## config.mk

```make
export PLATFORM = ihp-sg13g2
export DESIGN_NAME = uart_rx_ctrl
export DESIGN_NICKNAME = d
export VERILOG_FILES = /design/src/rtl/uart_rx_ctrl.sv
export SDC_FILE = /design/constraint.sdc
export NUM_CORES = 1
export LEC_CHECK = 0
export ABC_AREA = 1
export BUFFER_PORTS_ARGS = -buffer_cell sg13g2_buf_2
export CORE_MARGIN = 22
export CORE_UTILIZATION = 60
export CTS_CLUSTER_SIZE = 8
export DETAILED_ROUTE_END_ITERATION = 6
export GPL_ROUTABILITY_DRIVEN = 0
export HOLD_SLACK_MARGIN = 0.05
export PLACE_DENSITY = 0.82
export SYNTH_ARGS = -nofsm -noshare
export SYNTH_HDL_FRONTEND = slang
export SYNTH_SLANG_ARGS = --single-unit
```

## constraint.sdc

```tcl
create_clock -name clk -period 4.6 [get_ports clk]
set_clock_uncertainty 0.1 [all_clocks]
set_input_delay 0.46 -clock clk [delete_from_list [all_inputs] [get_ports clk]]
set_output_delay 0.46 -clock clk [all_outputs]
set_load 0.1 [all_outputs]
```

## src/rtl/uart_rx_ctrl.sv

```systemverilog
// uart_rx_ctrl: sequences a uart_receiver datapath.
//   - Generates baud_rate_signal (square wave, half-period = max(div,2) clk).
//   - Edge-detects rx_valid and captures one byte per rising edge into a
//     first-word-fall-through FIFO drained over m_valid/m_ready.
//   - Reports a sticky overrun flag and a one-shot idle_timeout pulse.
// Ports:
//   clk, rst (async active-low)      clock / reset
//   enable                           run baud generator and capture
//   div[DIV_W]                       baud half-period in clk cycles
//   baud_rate_signal                 baud clock out to the receiver
//   rx_data[8], rx_valid             receiver byte and valid_data
//   m_data[8], m_valid, m_ready      FIFO head and handshake
//   fifo_count                       FIFO occupancy 0..FIFO_DEPTH
//   overrun, clr_overrun             sticky drop flag and its clear
//   idle_timeout                     one-cycle line-idle pulse
module uart_rx_ctrl #(
  parameter int unsigned DIV_W         = 16,
  parameter int unsigned FIFO_DEPTH    = 4,
  parameter int unsigned TIMEOUT_BAUDS = 20
) (
  input  logic                            clk,
  input  logic                            rst,
  input  logic                            enable,
  input  logic [DIV_W-1:0]                div,
  output logic                            baud_rate_signal,
  input  logic [7:0]                      rx_data,
  input  logic                            rx_valid,
  output logic [7:0]                      m_data,
  output logic                            m_valid,
  input  logic                            m_ready,
  output logic [$clog2(FIFO_DEPTH):0]     fifo_count,
  output logic                            overrun,
  input  logic                            clr_overrun,
  output logic                            idle_timeout
);

  localparam int unsigned PTR_W = $clog2(FIFO_DEPTH);
  localparam int unsigned CNT_W = PTR_W + 1;
  localparam int unsigned TO_W  = $clog2(TIMEOUT_BAUDS + 1);

  // ---------------- baud generator ----------------
  logic [DIV_W-1:0] baud_cnt;
  logic [DIV_W-1:0] half_lat;
  logic [DIV_W-1:0] eff_div;
  logic [DIV_W-1:0] half;
  logic             wrap;
  logic             baud_rise;

  assign eff_div = (div < DIV_W'(2)) ? DIV_W'(2) : div;
  // half_lat==0 only between reset release and the first wrap; use live div then.
  assign half      = (half_lat == '0) ? eff_div : half_lat;
  assign wrap      = enable && (baud_cnt == half - DIV_W'(1));
  assign baud_rise = wrap && !baud_rate_signal;

  // Half-period length is latched at each wrap so mid-count div changes wait.
  always_ff @(posedge clk or negedge rst) begin
    if (!rst) begin
      baud_cnt         <= '0;
      half_lat         <= '0;
      baud_rate_signal <= 1'b0;
    end else if (!enable) begin
      baud_cnt         <= '0;
      half_lat         <= eff_div;
      baud_rate_signal <= 1'b0;
    end else if (wrap) begin
      baud_cnt         <= '0;
      half_lat         <= eff_div;
      baud_rate_signal <= ~baud_rate_signal;
    end else begin
      baud_cnt         <= baud_cnt + DIV_W'(1);
    end
  end

  // ---------------- capture ----------------
  logic rx_valid_d;
  logic push;

  assign push = enable && rx_valid && !rx_valid_d;

  always_ff @(posedge clk or negedge rst) begin
    if (!rst) rx_valid_d <= 1'b0;
    else      rx_valid_d <= rx_valid;
  end

  // ---------------- FIFO ----------------
  logic [7:0]       mem [FIFO_DEPTH];
  logic [PTR_W-1:0] wr_ptr;
  logic [PTR_W-1:0] rd_ptr;
  logic [PTR_W-1:0] rd_next;
  logic             full;
  logic             pop;
  logic             push_ok;
  logic             drop;
  logic [CNT_W-1:0] count_next;
  logic [7:0]       head_next;

  assign rd_next = rd_ptr + PTR_W'(1);
  assign full    = (fifo_count == CNT_W'(FIFO_DEPTH));
  assign pop     = m_valid && m_ready;
  assign push_ok = push && (!full || pop);
  assign drop    = push && full && !pop;

  // Occupancy and next registered head byte (first-word-fall-through).
  always_comb begin
    count_next = fifo_count;
    head_next  = m_data;
    if (push_ok && !pop)      count_next = fifo_count + CNT_W'(1);
    else if (pop && !push_ok) count_next = fifo_count - CNT_W'(1);
    if (pop) begin
      // Head comes from storage if another entry remains, else from the bypass.
      if (fifo_count > CNT_W'(1)) head_next = mem[rd_next];
      else if (push_ok)           head_next = rx_data;
    end else if (fifo_count == '0 && push_ok) begin
      head_next = rx_data;
    end
  end

  always_ff @(posedge clk) begin
    if (push_ok) mem[wr_ptr] <= rx_data;
  end

  always_ff @(posedge clk or negedge rst) begin
    if (!rst) begin
      wr_ptr     <= '0;
      rd_ptr     <= '0;
      fifo_count <= '0;
      m_valid    <= 1'b0;
      m_data     <= '0;
      overrun    <= 1'b0;
    end else begin
      if (push_ok) wr_ptr <= wr_ptr + PTR_W'(1);
      if (pop)     rd_ptr <= rd_next;
      fifo_count <= count_next;
      m_valid    <= (count_next != '0);
      m_data     <= head_next;
      // A drop in the same cycle as a clear leaves the flag set.
      if (drop)             overrun <= 1'b1;
      else if (clr_overrun) overrun <= 1'b0;
    end
  end

  // ---------------- idle timeout ----------------
  logic [TO_W-1:0] to_cnt;

  // Saturating count of baud rising edges since the last push.
  always_ff @(posedge clk or negedge rst) begin
    if (!rst) begin
      to_cnt       <= '0;
      idle_timeout <= 1'b0;
    end else begin
      idle_timeout <= baud_rise && !push && (fifo_count != '0) &&
                      (to_cnt == TO_W'(TIMEOUT_BAUDS - 1));
      if (push)
        to_cnt <= '0;
      else if (baud_rise && to_cnt != TO_W'(TIMEOUT_BAUDS))
        to_cnt <= to_cnt + TO_W'(1);
    end
  end

endmodule

```

After elaboration in Yosys (flattened, before gate mapping)
Memories as Yosys holds them, arrays and structs flattened.
Index checks and enable logic that the tools add are counted.
Operators by class
  bitwise operators: 1
  $add $sub $neg: 7
  div/mod/pow operators: 0
  multipliers: 0
  shift-type cells: 0
  reduce and logical (&&, ||, !) cells: 30
  magnitude comparators: 2
  equality and inequality tests: 6
  multiplexer cells: 20
Operators by type and width (count)
  16-bit 2-to-1 mux: 6
  8-bit 2-to-1 mux: 4
  16-bit by 1-bit adder with 16-bit output, second input constant: 1
  16-bit == test: 1
  16-bit logical NOT: 1
  16-bit by 2-bit less-than comparator with 1-bit output, second input constant: 1
  16-bit by 1-bit subtractor with 16-bit output, second input constant: 1
  1-bit logical AND: 15
  5-bit 2-to-1 mux: 2
  1-bit logical NOT: 6
  1-bit 2-to-1 mux: 6
  3-bit 2-to-1 mux: 2
  2-bit nonzero test: 3
  3-bit nonzero test: 2
  5-bit by 1-bit adder with 5-bit output, second input constant: 1
  5-bit == test, second input constant: 1
  5-bit inequality test, second input constant: 1
  2-bit by 1-bit adder with 2-bit output, second input constant: 2
  3-bit by 1-bit adder with 3-bit output, second input constant: 1
  3-bit == test, second input constant: 1
  3-bit by 1-bit > comparator with 1-bit output, second input constant: 1
  3-bit logical NOT: 1
  3-bit by 1-bit inequality test with 1-bit output, second input constant: 1
  3-bit by 1-bit subtractor with 3-bit output, second input constant: 1
  4 further kinds: 4
Word-level totals
  latch bits: 0
  bits in read-only memories: 0
  word-level logic and storage cells: 79
  register bits after elaboration: 57
  memories kept: 1
  bits in writable memories: 32
Memories
  mem: depth 4, bits a word 8, rd ports 1, clocked after memory_dff 0, wr ports 1, RTL line 86  | logic [7:0] mem [FIFO_DEPTH];

Depth between registers and ports, before layout
Gate-level depths: netlist of the first run.
  word-level depth: 10
  gate-level depth with buffers: 28

Worst setup path after synthesis of the first run
OpenSTA, ideal clock, no wires.
  path type: in2reg
  start point: input div[1]
  end point: register baud_cnt[13]
  buffers on the path: 3
  arrival time: 2364 ps
  setup slack: 2011 ps
  stages: 20
  path through: nor2_2 nand2_1 nor2_2 a21oi_2 nand2_1 nand2_2 nor2_2 nand4_1 nor3_2 nand4_1 nor3_2 nand3_1 o21ai_1 xnor2_1 nor3_2 nand2b_2 buf_8 buf_16 buf_16 nor3_2
Between the ends
  longest elaborated chain between the ends: 8
Ends and longest elaborated chain
  start, declared: RTL line 24  | input logic [DIV_W-1:0] div,
  16-bit by 2-bit less-than comparator with 1-bit output: RTL line 49  | assign eff_div = (div < DIV_W'(2)) ? DIV_W'(2) : div;
  16-bit 2-to-1 mux (*): RTL line 49
  16-bit 2-to-1 mux (*): RTL line 51  | assign half = (half_lat == '0) ? eff_div : half_lat;
  16-bit by 1-bit subtractor with 16-bit output (*): RTL line 52  | assign wrap = enable && (baud_cnt == half - DIV_W'(1));
  16-bit == test (*): RTL line 52
  1-bit logical AND (*): RTL line 52
  16-bit 2-to-1 mux (*): RTL line 65  | end else if (wrap) begin
  16-bit 2-to-1 mux (*): RTL line 61  | end else if (!enable) begin
  end signal, assigned: RTL line 70  | baud_cnt <= baud_cnt + DIV_W'(1);
  end, declared: RTL line 42  | logic [DIV_W-1:0] baud_cnt;
Mark *: on every way between the ends. The rest lies on a longest branch, timed or not.
A chain may end at the register's enable or synchronous reset.

Worst setup path in the final report of the first run
  start point: register half_lat[2]
  end point: register half_lat[15]
Between the ends
  longest elaborated chain between the ends: 6
Ends and longest elaborated chain
  start, declared: RTL line 43  | logic [DIV_W-1:0] half_lat;
  start signal, assigned: RTL line 63  | half_lat <= eff_div;
  start signal, assigned: RTL line 67  | half_lat <= eff_div;
  16-bit logical NOT: RTL line 51
  16-bit 2-to-1 mux (*): RTL line 51
  16-bit by 1-bit subtractor with 16-bit output (*): RTL line 52
  16-bit == test (*): RTL line 52
  1-bit logical AND (*): RTL line 52
  2-bit by 1-bit inequality test with 1-bit output (no source line) (*)
Marks and branches as above.

==> summary.md, run 1 <==
| Metric | Value |
|---|---|
| Non-filler instance count after layout | `a little under 700` |
| Crit path depth | `22` |
| Final Hold Vio Count | `0` |
| Grt total ovfl | `0` |
| Well Taps | `0` |
| CP max FO | `8` |
| Status | `finished with violations` |
| Initial DRC Count | `between 200 and 300` |
| Max Slew Vio Count | `0` |
| Synth Instances | `about 580` |
| Clock slew at reported path FFs | `0.03 ns` |
| Post-synth top area share | `49.7%` |
| Worst EP required | `between 4 and 5 ns` |
| Max VDD drop | `2.85 mV` |
| Leakage | `0.328 uW` |
| Synth-to-Final Area Change | `11.0%` |
| Final net count | `717` |
| Pre-CTS WS | `about 1.1 ns` |
| Boundary pin count | `45` |
| Pins over their fanout limit | `1` |
| Post-route DRC | `0` |
| Fmax | `291 MHz` |
| Die Span Y | `165 um` |
| RSZ-0062 raised after global routing | `false` |
| CTS Buf Count | `17` |
| Slowest cell delay on critical path | `0.30 ns` |
| Overall Global Routing Usage | `under 10%` |
| H-tree depth | `4` |
| WL per Instance | `approximately 22 um` |
| Total iterations of the first detailed-routing run | `4` |
| Crit path arrival time | `3.53 ns` |
| Clk Latency, worst-skew pair | `0.34 ns` |
| Commonest non-fill, non-tap cell in the layout | `nand2_1` |
| Slew headroom | `88.4%` |
| FF-to-FF path depth | `22` |
| Most frequent cells in the layout | `nand2_1 (122), dfrbpq_1 (89), inv_1 (74), o21ai_1 (59), nor2_1 (51)` |
| Layout cell share with drive strength beyond 1 | `14.7%` |
| Worst path buffer plus inverter count | `4` |
| Post-synth top area cell | `dfrbpq_1` |
| Routed Antenna Nets | `0` |
| Placed insts | `668` |
| Sequential share of the synthesized area | `49.7%` |
| Synth top area cells | `dfrbpq_1 (50%), nand2_1 (10%), o21ai_1 (6.1%), nor2_1 (4.2%), inv_1 (4.2%)` |
| Crit path cell chain | `nor2_1 > nand2_1 > nor2_1 > nor2b_1 > buf_1 > nand2_2 > nand2_2 > nor2_2 > nand4_1 > nor3_2 > nand4_1 > nor3_2 > nand3_1 > o21ai_1 > xnor2_1 > nor3_2 > nand2b_2 > buf_1 > buf_1 > buf_1 > nand2_1 > o21ai_1` |
| Die area | `0.0272 sq mm` |
| Hpwl dp | `12200 um` |
| Hold Crit Depth | `1` |
| Largest net degree at the start of global routing | `17` |
| Max Cap Viol | `0` |
| Setup_tns | `0 ns` |
| Synthesized area per cell | `15.1 sq um` |
| Most used cell, CP | `buf_1` |
| TritonCTS sink count | `89` |
| Yosys warns | `1` |
| First-pass GRT wire length | `approximately 24000 um` |
| Row Count | `31` |
| Critical path endpoint category | `flop` |
| Cell Area, Synth | `0.00878 sq mm` |
| Port buffer count | `44` |
| Antenna violations before repair | `0` |
| Critical-path top delay cell | `nand4_1` |
| Final Cycle Share | `74.6%` |
| Post-CTS setup buffer count | `0` |
| Yosys reg bits | `89` |
| Starting Density | `between 60% and 70%` |
| Hold buffer count at cts | `0` |
| Clk root buf | `buf_4` |
| Total number of vias | `4124` |
| Startpoint types | `flop` |
| Unique masters post-synth | `31` |
| CTS tree | `built` |
| CTS max path bufs | `2` |
| Resize count post-CTS | `0` |
| Core area | `0.0141 sq mm` |
| Die X | `165 um` |
| Final setup fails | `0` |
| Crit path kind | `reg2reg` |
| Drt total wl | `~15000 um` |
| Antenna cells | `0` |
| Failing checks | `max-fanout violations` |
| Worst slew pin tran | `0.290 ns` |
| Worst min path class | `in2reg` |
| Final Critical Period | `approximately 3.4 ns` |
| Number of global-route vias before repair | `around 4000` |
| Setup WS post-layout | `1.17 ns` |
| Power Density | `257 mW/mm^2` |
| Kind of cell adding the most delay to the critical path | `simple AND/OR/NAND/NOR gates` |
| Vias per std cell | `5.96` |
-- synth_stat cells --
library cell    n
a21o_1          3
a21oi_1        16
a21oi_2         2
a221oi_1        5
a22oi_1        14
and2_1          1
buf_1          14
buf_16          2
buf_4           1
buf_8           5
dfrbpq_1       89
inv_1          67
mux2_1          6
nand2_1       122
nand2_2        13
nand2b_1       10
nand2b_2        2
nand3_1        30
nand3b_1        4
nand4_1         3
nor2_1         51
nor2_2         13
nor2b_1         9
nor3_1          9
nor3_2         11
nor4_1          2
o21ai_1        59
or2_1           1
tiehi           1
xnor2_1        16
xor2_1          1
-- metal layers --
metal / wire [um] / global-route usage (%) / vias to the layer above
Metal4: 693 / 0.102 / 7
Metal3: 5890 / 10.9 / 144
Metal2: 8740 / 22.0 / 1835
Metal1: - / - / 2138
Metal5: 49 / 0 / -
-- sequential cells by signal, summed over array words and instances, names as in the netlist, 2 cells and up --
signal	cells
mem	32
rd_ptr	2
wr_ptr	2
half_lat	16
baud_cnt	16
to_cnt	5
fifo_count	3
m_data	8
-- power breakdown --
group / internal, uW / switching (uW)
clock: 267 / 196
combinational: 194 / 417
sequential: 1340 / 94.2
-- cell type report --
type	instances	area (sq um)
Tie cell	32	232
Inverter	67	365
Multi-Input combinational cell	403	3720
Fill cell	680	4370
Clock buffer	17	392
Sequential cell	89	4360
Clock inverter	7	38.1
Timing Repair Buffer	77	639
-- cell families (layout without fill, tap and decap cells) --
group	count (synthesis)	after routing	synth area share, %
buf+inv	89	168	7.85
compound gates	99	99	11.1
simple gates	281	281	27.3
xor+xnor	17	17	2.81
mux	6	6	1.24
other cells	1	32	0.0826
flops	89	89	49.7
-- through the flow --
stage | hold slack (ns) | power (uW) | area [sq um] | util [%]
global placement | 0.172 | 2020 | 9320 | 66.0
detailed placement | 0.173 | 2050 | 9320 | 66.0
finish | 0.123 | 2510 | 9750 | 69.1
CTS | 0.0990 | 2520 | 9750 | 69.1
global route | 0.0747 | 2620 | 9750 | 69.1
floorplan | 0.160 | 1890 | 9010 | -
-- worst paths after layout --
path	start	endpoint	slack [ns]
worst max-delay path	half_lat[2]$_DFFE_PN0P_	half_lat[15]$_DFFE_PN0P_	1.17
worst min-delay path	rx_valid	rx_valid_d$_DFF_PN0_	0.12
worst max register to register	half_lat[2]$_DFFE_PN0P_	half_lat[15]$_DFFE_PN0P_	1.17
worst min register to register	wr_ptr[0]$_DFFE_PN0P_	wr_ptr[0]$_DFFE_PN0P_	0.18
max in group asynchronous	rst	half_lat[10]$_DFFE_PN0P_	3.26
min in group asynchronous	rst	wr_ptr[0]$_DFFE_PN0P_	0.22
Power figures use the tool's default switching activity.
==> run 2, diff against run 1 <==
==> constraint.sdc (replaced) <==
create_clock -name clk -period 3.58 [get_ports clk]
set_clock_uncertainty 0.1 [all_clocks]
set_input_delay 0.358 -clock clk [delete_from_list [all_inputs] [get_ports clk]]
set_output_delay 0.358 -clock clk [all_outputs]
set_load 0.1 [all_outputs]
==> summary.md, run 2 (synthesis results as in run 1) <==
| Metric | Value |
|---|---|
| Well Taps | `0` |
| Antenna violations before repair | `0` |
| Synth-to-Final Area Change | `11.3%` |
| Setup_tns | `0 ns` |
| Clock slew at reported path FFs | `roughly 0.04 ns` |
| Post-CTS setup buffer count | `0` |
| Leakage | `approximately 0.32 uW` |
| Slew headroom | `88.7%` |
| Fmax | `312 MHz` |
| Final Hold Vio Count | `0` |
| WHS | `0.0963 ns` |
| Layout cell share with drive strength beyond 1 | `between 10% and 20%` |
| Port buffer count | `44` |
| Die Span Y | `approximately 160 um` |
| Fillcell total | `698` |
| Final setup fails | `0` |
| Worst min path class | `in2reg` |
| Grt total ovfl | `0` |
| Antenna cells | `0` |
| Final net count | `719` |
| Post-route DRC | `0` |
| Die area | `0.0272 sq mm` |
| Slowest cell delay on critical path | `0.27 ns` |
| Commonest non-fill, non-tap cell in the layout | `nand2_1` |
| Resize count post-CTS | `0` |
| Failing checks | `max-fanout violations` |
| Overall Global Routing Usage | `7.75%` |
| Largest net degree at the start of global routing | `17` |
| Crit path kind | `reg2reg` |
| Routed Antenna Nets | `0` |
| Power Density | `329 mW/mm^2` |
| Number of global-route vias before repair | `4073` |
| Startpoint types | `flop` |
| Die X | `165 um` |
| Crit path arrival time | `3.31 ns` |
| First-pass GRT wire length | `24500 um` |
| WL per Instance | `21.4 um` |
| Row Count | `31` |
| H-tree depth | `4` |
| Hold buffer count at cts | `1` |
| Final Critical Period | `around 3.2 ns` |
| Boundary pin count | `45` |
| Drt total wl | `14900 um` |
| FF+latch area | `0.00436 sq mm` |
| Initial DRC Count | `around 300` |
| Hpwl dp | `roughly 12000 um` |
| Core area | `between 0.01 and 0.015 sq mm` |
| Worst slew pin tran | `about 0.28 ns` |
| Vias per std cell | `about 6` |
| Total iterations of the first detailed-routing run | `4` |
| Max Slew Vio Count | `0` |
| Kind of cell adding the most delay to the critical path | `simple AND/OR/NAND/NOR gates` |
| Max reg flops | `32` |
| Critical-path top delay cell | `nand4_1` |
| Max Cap Viol | `0` |
| Most frequent cells in the layout | `nand2_1 (122), dfrbpq_1 (89), inv_1 (74), o21ai_1 (59), nor2_1 (51)` |
| CTS max path bufs | `2` |
| CTS Buf Count | `17` |
| Critical path endpoint category | `flop` |
| Worst path buffer plus inverter count | `3` |
| Clk root buf | `buf_4` |
| CTS tree | `built` |
| Final Cycle Share | `89.5%` |
| Top Registers | `mem: 32 flops, baud_cnt: 16 flops, half_lat: 16 flops` |
| Worst EP required | `3.68 ns` |
| Biggest register | `mem` |
| Pins over their fanout limit | `1` |
| Max VDD drop | `about 4.3 mV` |
| Starting Density | `62.2%` |
| Status | `finished with violations` |
| TritonCTS sink count | `between 80 and 90` |
| RSZ-0062 raised after global routing | `false` |
| Multi-input logic area | `0.00372 sq mm` |
| CP max FO | `8` |
| Crit path cell chain | `nor2_1 > nand2_1 > nand2b_2 > nor2b_1 > buf_1 > nand2_2 > nand2_2 > nor2_2 > nand4_1 > nor3_2 > nand4_1 > nor3_2 > nand3_1 > xnor2_1 > xnor2_1 > nor3_2 > nand2b_2 > buf_1 > buf_1 > nand2_2 > o21ai_1` |
| Clk Latency, worst-skew pair | `0.34 ns` |
| Total number of vias | `around 4100` |
==> run 2: report_power, final <==
part / total, uW / switching [uW] / internal (uW)
combinational: 773 / 524 / 250
sequential: 1850 / 123 / 1720
clock: 595 / 252 / 343
total: 3220 / 898 / 2320
==> run 2: layout make-up <==
class / count / area share, %
clock buffer: 17 / 4.01
clock inverter: 7 / 0.390
inverter: 67 / 3.73
multi-input combinational: 403 / 38.1
sequential: 89 / 44.6
tie: 32 / 2.38
timing repair buffer: 79 / 6.78
==> run 2: tightest hold or removal path: stages <==
cell	delay, ns
buf_2	0.07
nand2_2	0.04
o21ai_1	0.04
==> run 2: stage by stage <==
stage | util [%] | cell area (sq um) | setup WS, ns | power, uW | instances
finish | 69.2 | 9770 | 0.377 | 3220 | 694
global route | 69.2 | 9770 | 0.0711 | 3350 | 694
CTS | 69.2 | 9770 | 0.392 | 3230 | 694
detailed placement | 66.1 | 9330 | 0.353 | 2630 | 669
global placement | 66.1 | 9330 | 0.479 | 2590 | 669
floorplan | - | 9010 | 1.09 | 2430 | 613
==> run 2: final timing paths <==
path                                           from                        to  slack [ns]  cells past startpoint
max                        half_lat[13]$_DFFE_PN0P_  half_lat[12]$_DFFE_PN0P_        0.38                     21
min                                         div[11]  half_lat[11]$_DFFE_PN0P_         0.1                      3
max reg2reg                half_lat[13]$_DFFE_PN0P_  half_lat[12]$_DFFE_PN0P_        0.38                     21
min reg2reg                     mem[3][6]$_DFFE_PP_       mem[3][6]$_DFFE_PP_        0.19                      2
max in group asynchronous                       rst     m_data[5]$_DFFE_PN0P_        2.30                      5
min in group asynchronous                       rst         m_valid$_DFF_PN0_        0.16                      1
==> run 2: layer usage <==
metal | GRT usage, % | wire length [um] | vias up | share of wire (%)
Metal5 | 0 | 0 | - | 0
Metal4 | 0.205 | 492 | 0 | 3.3
Metal3 | 11.0 | 5910 | 95 | 40
Metal2 | 21.0 | 8460 | 1818 | 57
Metal1 | - | - | 2143 | -
==> run 3, diff against run 2 <==
--- a/config.mk
+++ b/config.mk
@@ -14,6 +14,7 @@
 export GPL_ROUTABILITY_DRIVEN = 0
 export HOLD_SLACK_MARGIN = 0.05
 export PLACE_DENSITY = 0.82
+export RECOVER_POWER = 100
 export SYNTH_ARGS = -nofsm -noshare
 export SYNTH_HDL_FRONTEND = slang
 export SYNTH_SLANG_ARGS = --single-unit
==> summary.md, run 3 (synthesis results as in run 1) <==
| Metric | Value |
|---|---|
| Well Taps | `0` |
| Clk Latency, worst-skew pair | `approximately 0.34 ns` |
| Max Cap Viol | `0` |
| Number of global-route vias before repair | `a little over 4000` |
| Setup_tns | `0 ns` |
| Power, Total | `3190 uW` |
| Leakage | `0.325 uW` |
| Final setup fails | `0` |
| Total number of vias | `between 4000 and 5000` |
| Final Critical Period | `3.22 ns` |
| Total iterations of the first detailed-routing run | `4` |
| Synth-to-Final Area Change | `10.1%` |
| Worst slew pin tran | `0.432 ns` |
| Metal4 WL | `594 um` |
| Crit path kind | `reg2reg` |
| Routed Antenna Nets | `0` |
| Antenna cells | `0` |
| Antenna violations before repair | `0` |
| Port buffer count | `44` |
| Hold buffer count at cts | `1` |
| Most frequent cells in the layout | `nand2_1 (123), dfrbpq_1 (89), inv_1 (74), o21ai_1 (59), nor2_1 (52)` |
| Power Density | `approximately 330 mW/mm^2` |
| Slowest cell delay on critical path | `around 0.27 ns` |
| Non-filler instance count after layout | `694` |
| Max VDD drop | `3.55 mV` |
| Final net count | `719` |
| Worst min path class | `in2reg` |
| Fillcell total | `709` |
| First-pass GRT wire length | `24500 um` |
| Fmax | `310 MHz` |
| Crit path cell chain | `nor2_1 > nand2_1 > nand2b_2 > nor2b_1 > buf_1 > nand2_2 > nand2_2 > nor2_2 > nand4_1 > nor3_2 > nand4_1 > nor3_2 > nand3_1 > xnor2_1 > xnor2_1 > nor3_2 > nand2b_1 > buf_1 > buf_1 > nand2_2 > o21ai_1` |
| RSZ-0062 raised after global routing | `false` |
| CTS Buf Count | `17` |
| P_sw | `892 uW` |
| Die area | `0.0272 sq mm` |
| Placed insts | `669` |
| CTS tree | `built` |
| CP max FO | `8` |
| Largest net degree at the start of global routing | `17` |
| Final Cycle Share | `90.0%` |
| Layout cell share with drive strength beyond 1 | `10.7%` |
| Startpoint types | `flop` |
| Max reg flops | `32` |
| Clk root buf | `buf_4` |
| Resize count post-CTS | `0` |
| Crit path arrival time | `3.32 ns` |
| Internal power | `between 2000 and 2500 uW` |
| Commonest non-fill, non-tap cell in the layout | `nand2_1` |
| Die X | `165 um` |
| Boundary pin count | `45` |
| Drt total wl | `approximately 15000 um` |
| Reg power frac | `57.8%` |
| Hpwl dp | `11800 um` |
| Clk pwr share | `18.5%` |
| WL Metal3 | `5890 um` |
| Clock slew at reported path FFs | `0.04 ns` |
| Biggest register | `mem` |
| Row Count | `31` |
| Vias per std cell | `5.84` |
| H-tree depth | `4` |
| Status | `finished with violations` |
| Logic pwr share | `23.7%` |
| Die Span Y | `165 um` |
| WL per Instance | `between 20 and 25 um` |
| Starting Density | `between 60% and 70%` |
| Overall Global Routing Usage | `7.75%` |
| Wl on Metal2 | `8310 um` |
| Slew headroom | `82.8%` |
| Failing checks | `max-fanout violations` |
| Critical-path top delay cell | `nand4_1` |
| TritonCTS sink count | `89` |
| Final Hold Vio Count | `0` |
| Worst EP required | `3.68 ns` |
| Grt total ovfl | `0` |
| Top Registers | `mem: 32 flops, baud_cnt: 16 flops, half_lat: 16 flops` |
| Critical path endpoint category | `flop` |
| Initial DRC Count | `242` |
| Switch share | `27.9%` |
| Post-CTS setup buffer count | `0` |
| Core area | `0.0141 sq mm` |
| Max Slew Vio Count | `0` |
| CTS max path bufs | `2` |
| Pins over their fanout limit | `1` |
| Post-route DRC | `0` |
[run 3: changes by cell type in the layout (fill, tap and decap cells not counted), moves of 8 or more]
cell	previous run	this run
buf_1	34	51
buf_2	44	27
nor3_1	9	17
nor3_2	11	3
[run 3: stage by stage]
| stage | setup slack [ns] | cell area [sq um] | hold WS [ns] | utilization (%) |
|---|---|---|---|---|
| 2_1_floorplan | 1.09 | 9010 | 0.160 | - |
| 3_3_place_gp | 0.479 | 9330 | 0.175 | 66.1 |
| 3_5_place_dp | 0.353 | 9330 | 0.182 | 66.1 |
| 4_1_cts | 0.392 | 9770 | 0.0866 | 69.2 |
| 5_1_grt | 0.0360 | 9670 | 0.0897 | 68.5 |
| 6_report | 0.358 | 9670 | 0.100 | 68.5 |
[run 3: layer usage]
layer / track usage, % / share of wire [%] / vias up
Metal3: 11.0 / 40 / 113
Metal1: - / - / 2141
Metal5: 0 / 0 / -
Metal2: 21.0 / 56 / 1797
Metal4: 0.205 / 4.0 / 0
[run 3: path summary, 6_finish.rpt]
| kind | endpoint | startpoint | cells after the start | slack (ns) |
|---|---|---|---|---|
| min | half_lat[11]$_DFFE_PN0P_ | div[11] | 3 | 0.10 |
| min reg2reg | mem[3][6]$_DFFE_PP_ | mem[3][6]$_DFFE_PP_ | 2 | 0.19 |
| min in group asynchronous | m_valid$_DFF_PN0_ | rst | 1 | 0.23 |
| max in group asynchronous | m_data[5]$_DFFE_PN0P_ | rst | 5 | 2.23 |
| max reg2reg | half_lat[12]$_DFFE_PN0P_ | half_lat[13]$_DFFE_PN0P_ | 21 | 0.36 |
| max | half_lat[12]$_DFFE_PN0P_ | half_lat[13]$_DFFE_PN0P_ | 21 | 0.36 |
[run 3: cell type report]
type,instances,area [sq um],share of cell area (%)
clock buffer,17,392,4.05
clock inverter,7,38.1,0.394
inverter,67,365,3.77
multi-input combinational,403,3650,37.8
sequential,89,4360,45.1
tie,32,232,2.40
timing repair buffer,79,631,6.53
[run 3: worst max-delay path: cells and delay by family, from the launching register on]
family | cells | cell delay, ns
compound gates | 1 | 0.05
xor+xnor | 2 | 0.28
buf+inv | 3 | 0.61
flops | 1 | 0.22
simple gates | 15 | 1.82
[run 3: power groups by stage]
stage	combinational, uW	clock (uW)	sequential (uW)
2_1_floorplan	400	0	2030
3_3_place_gp	746	0	1850
3_5_place_dp	770	0	1860
4_1_cts	776	603	1850
5_1_grt	825	643	1870
6_report	757	591	1850
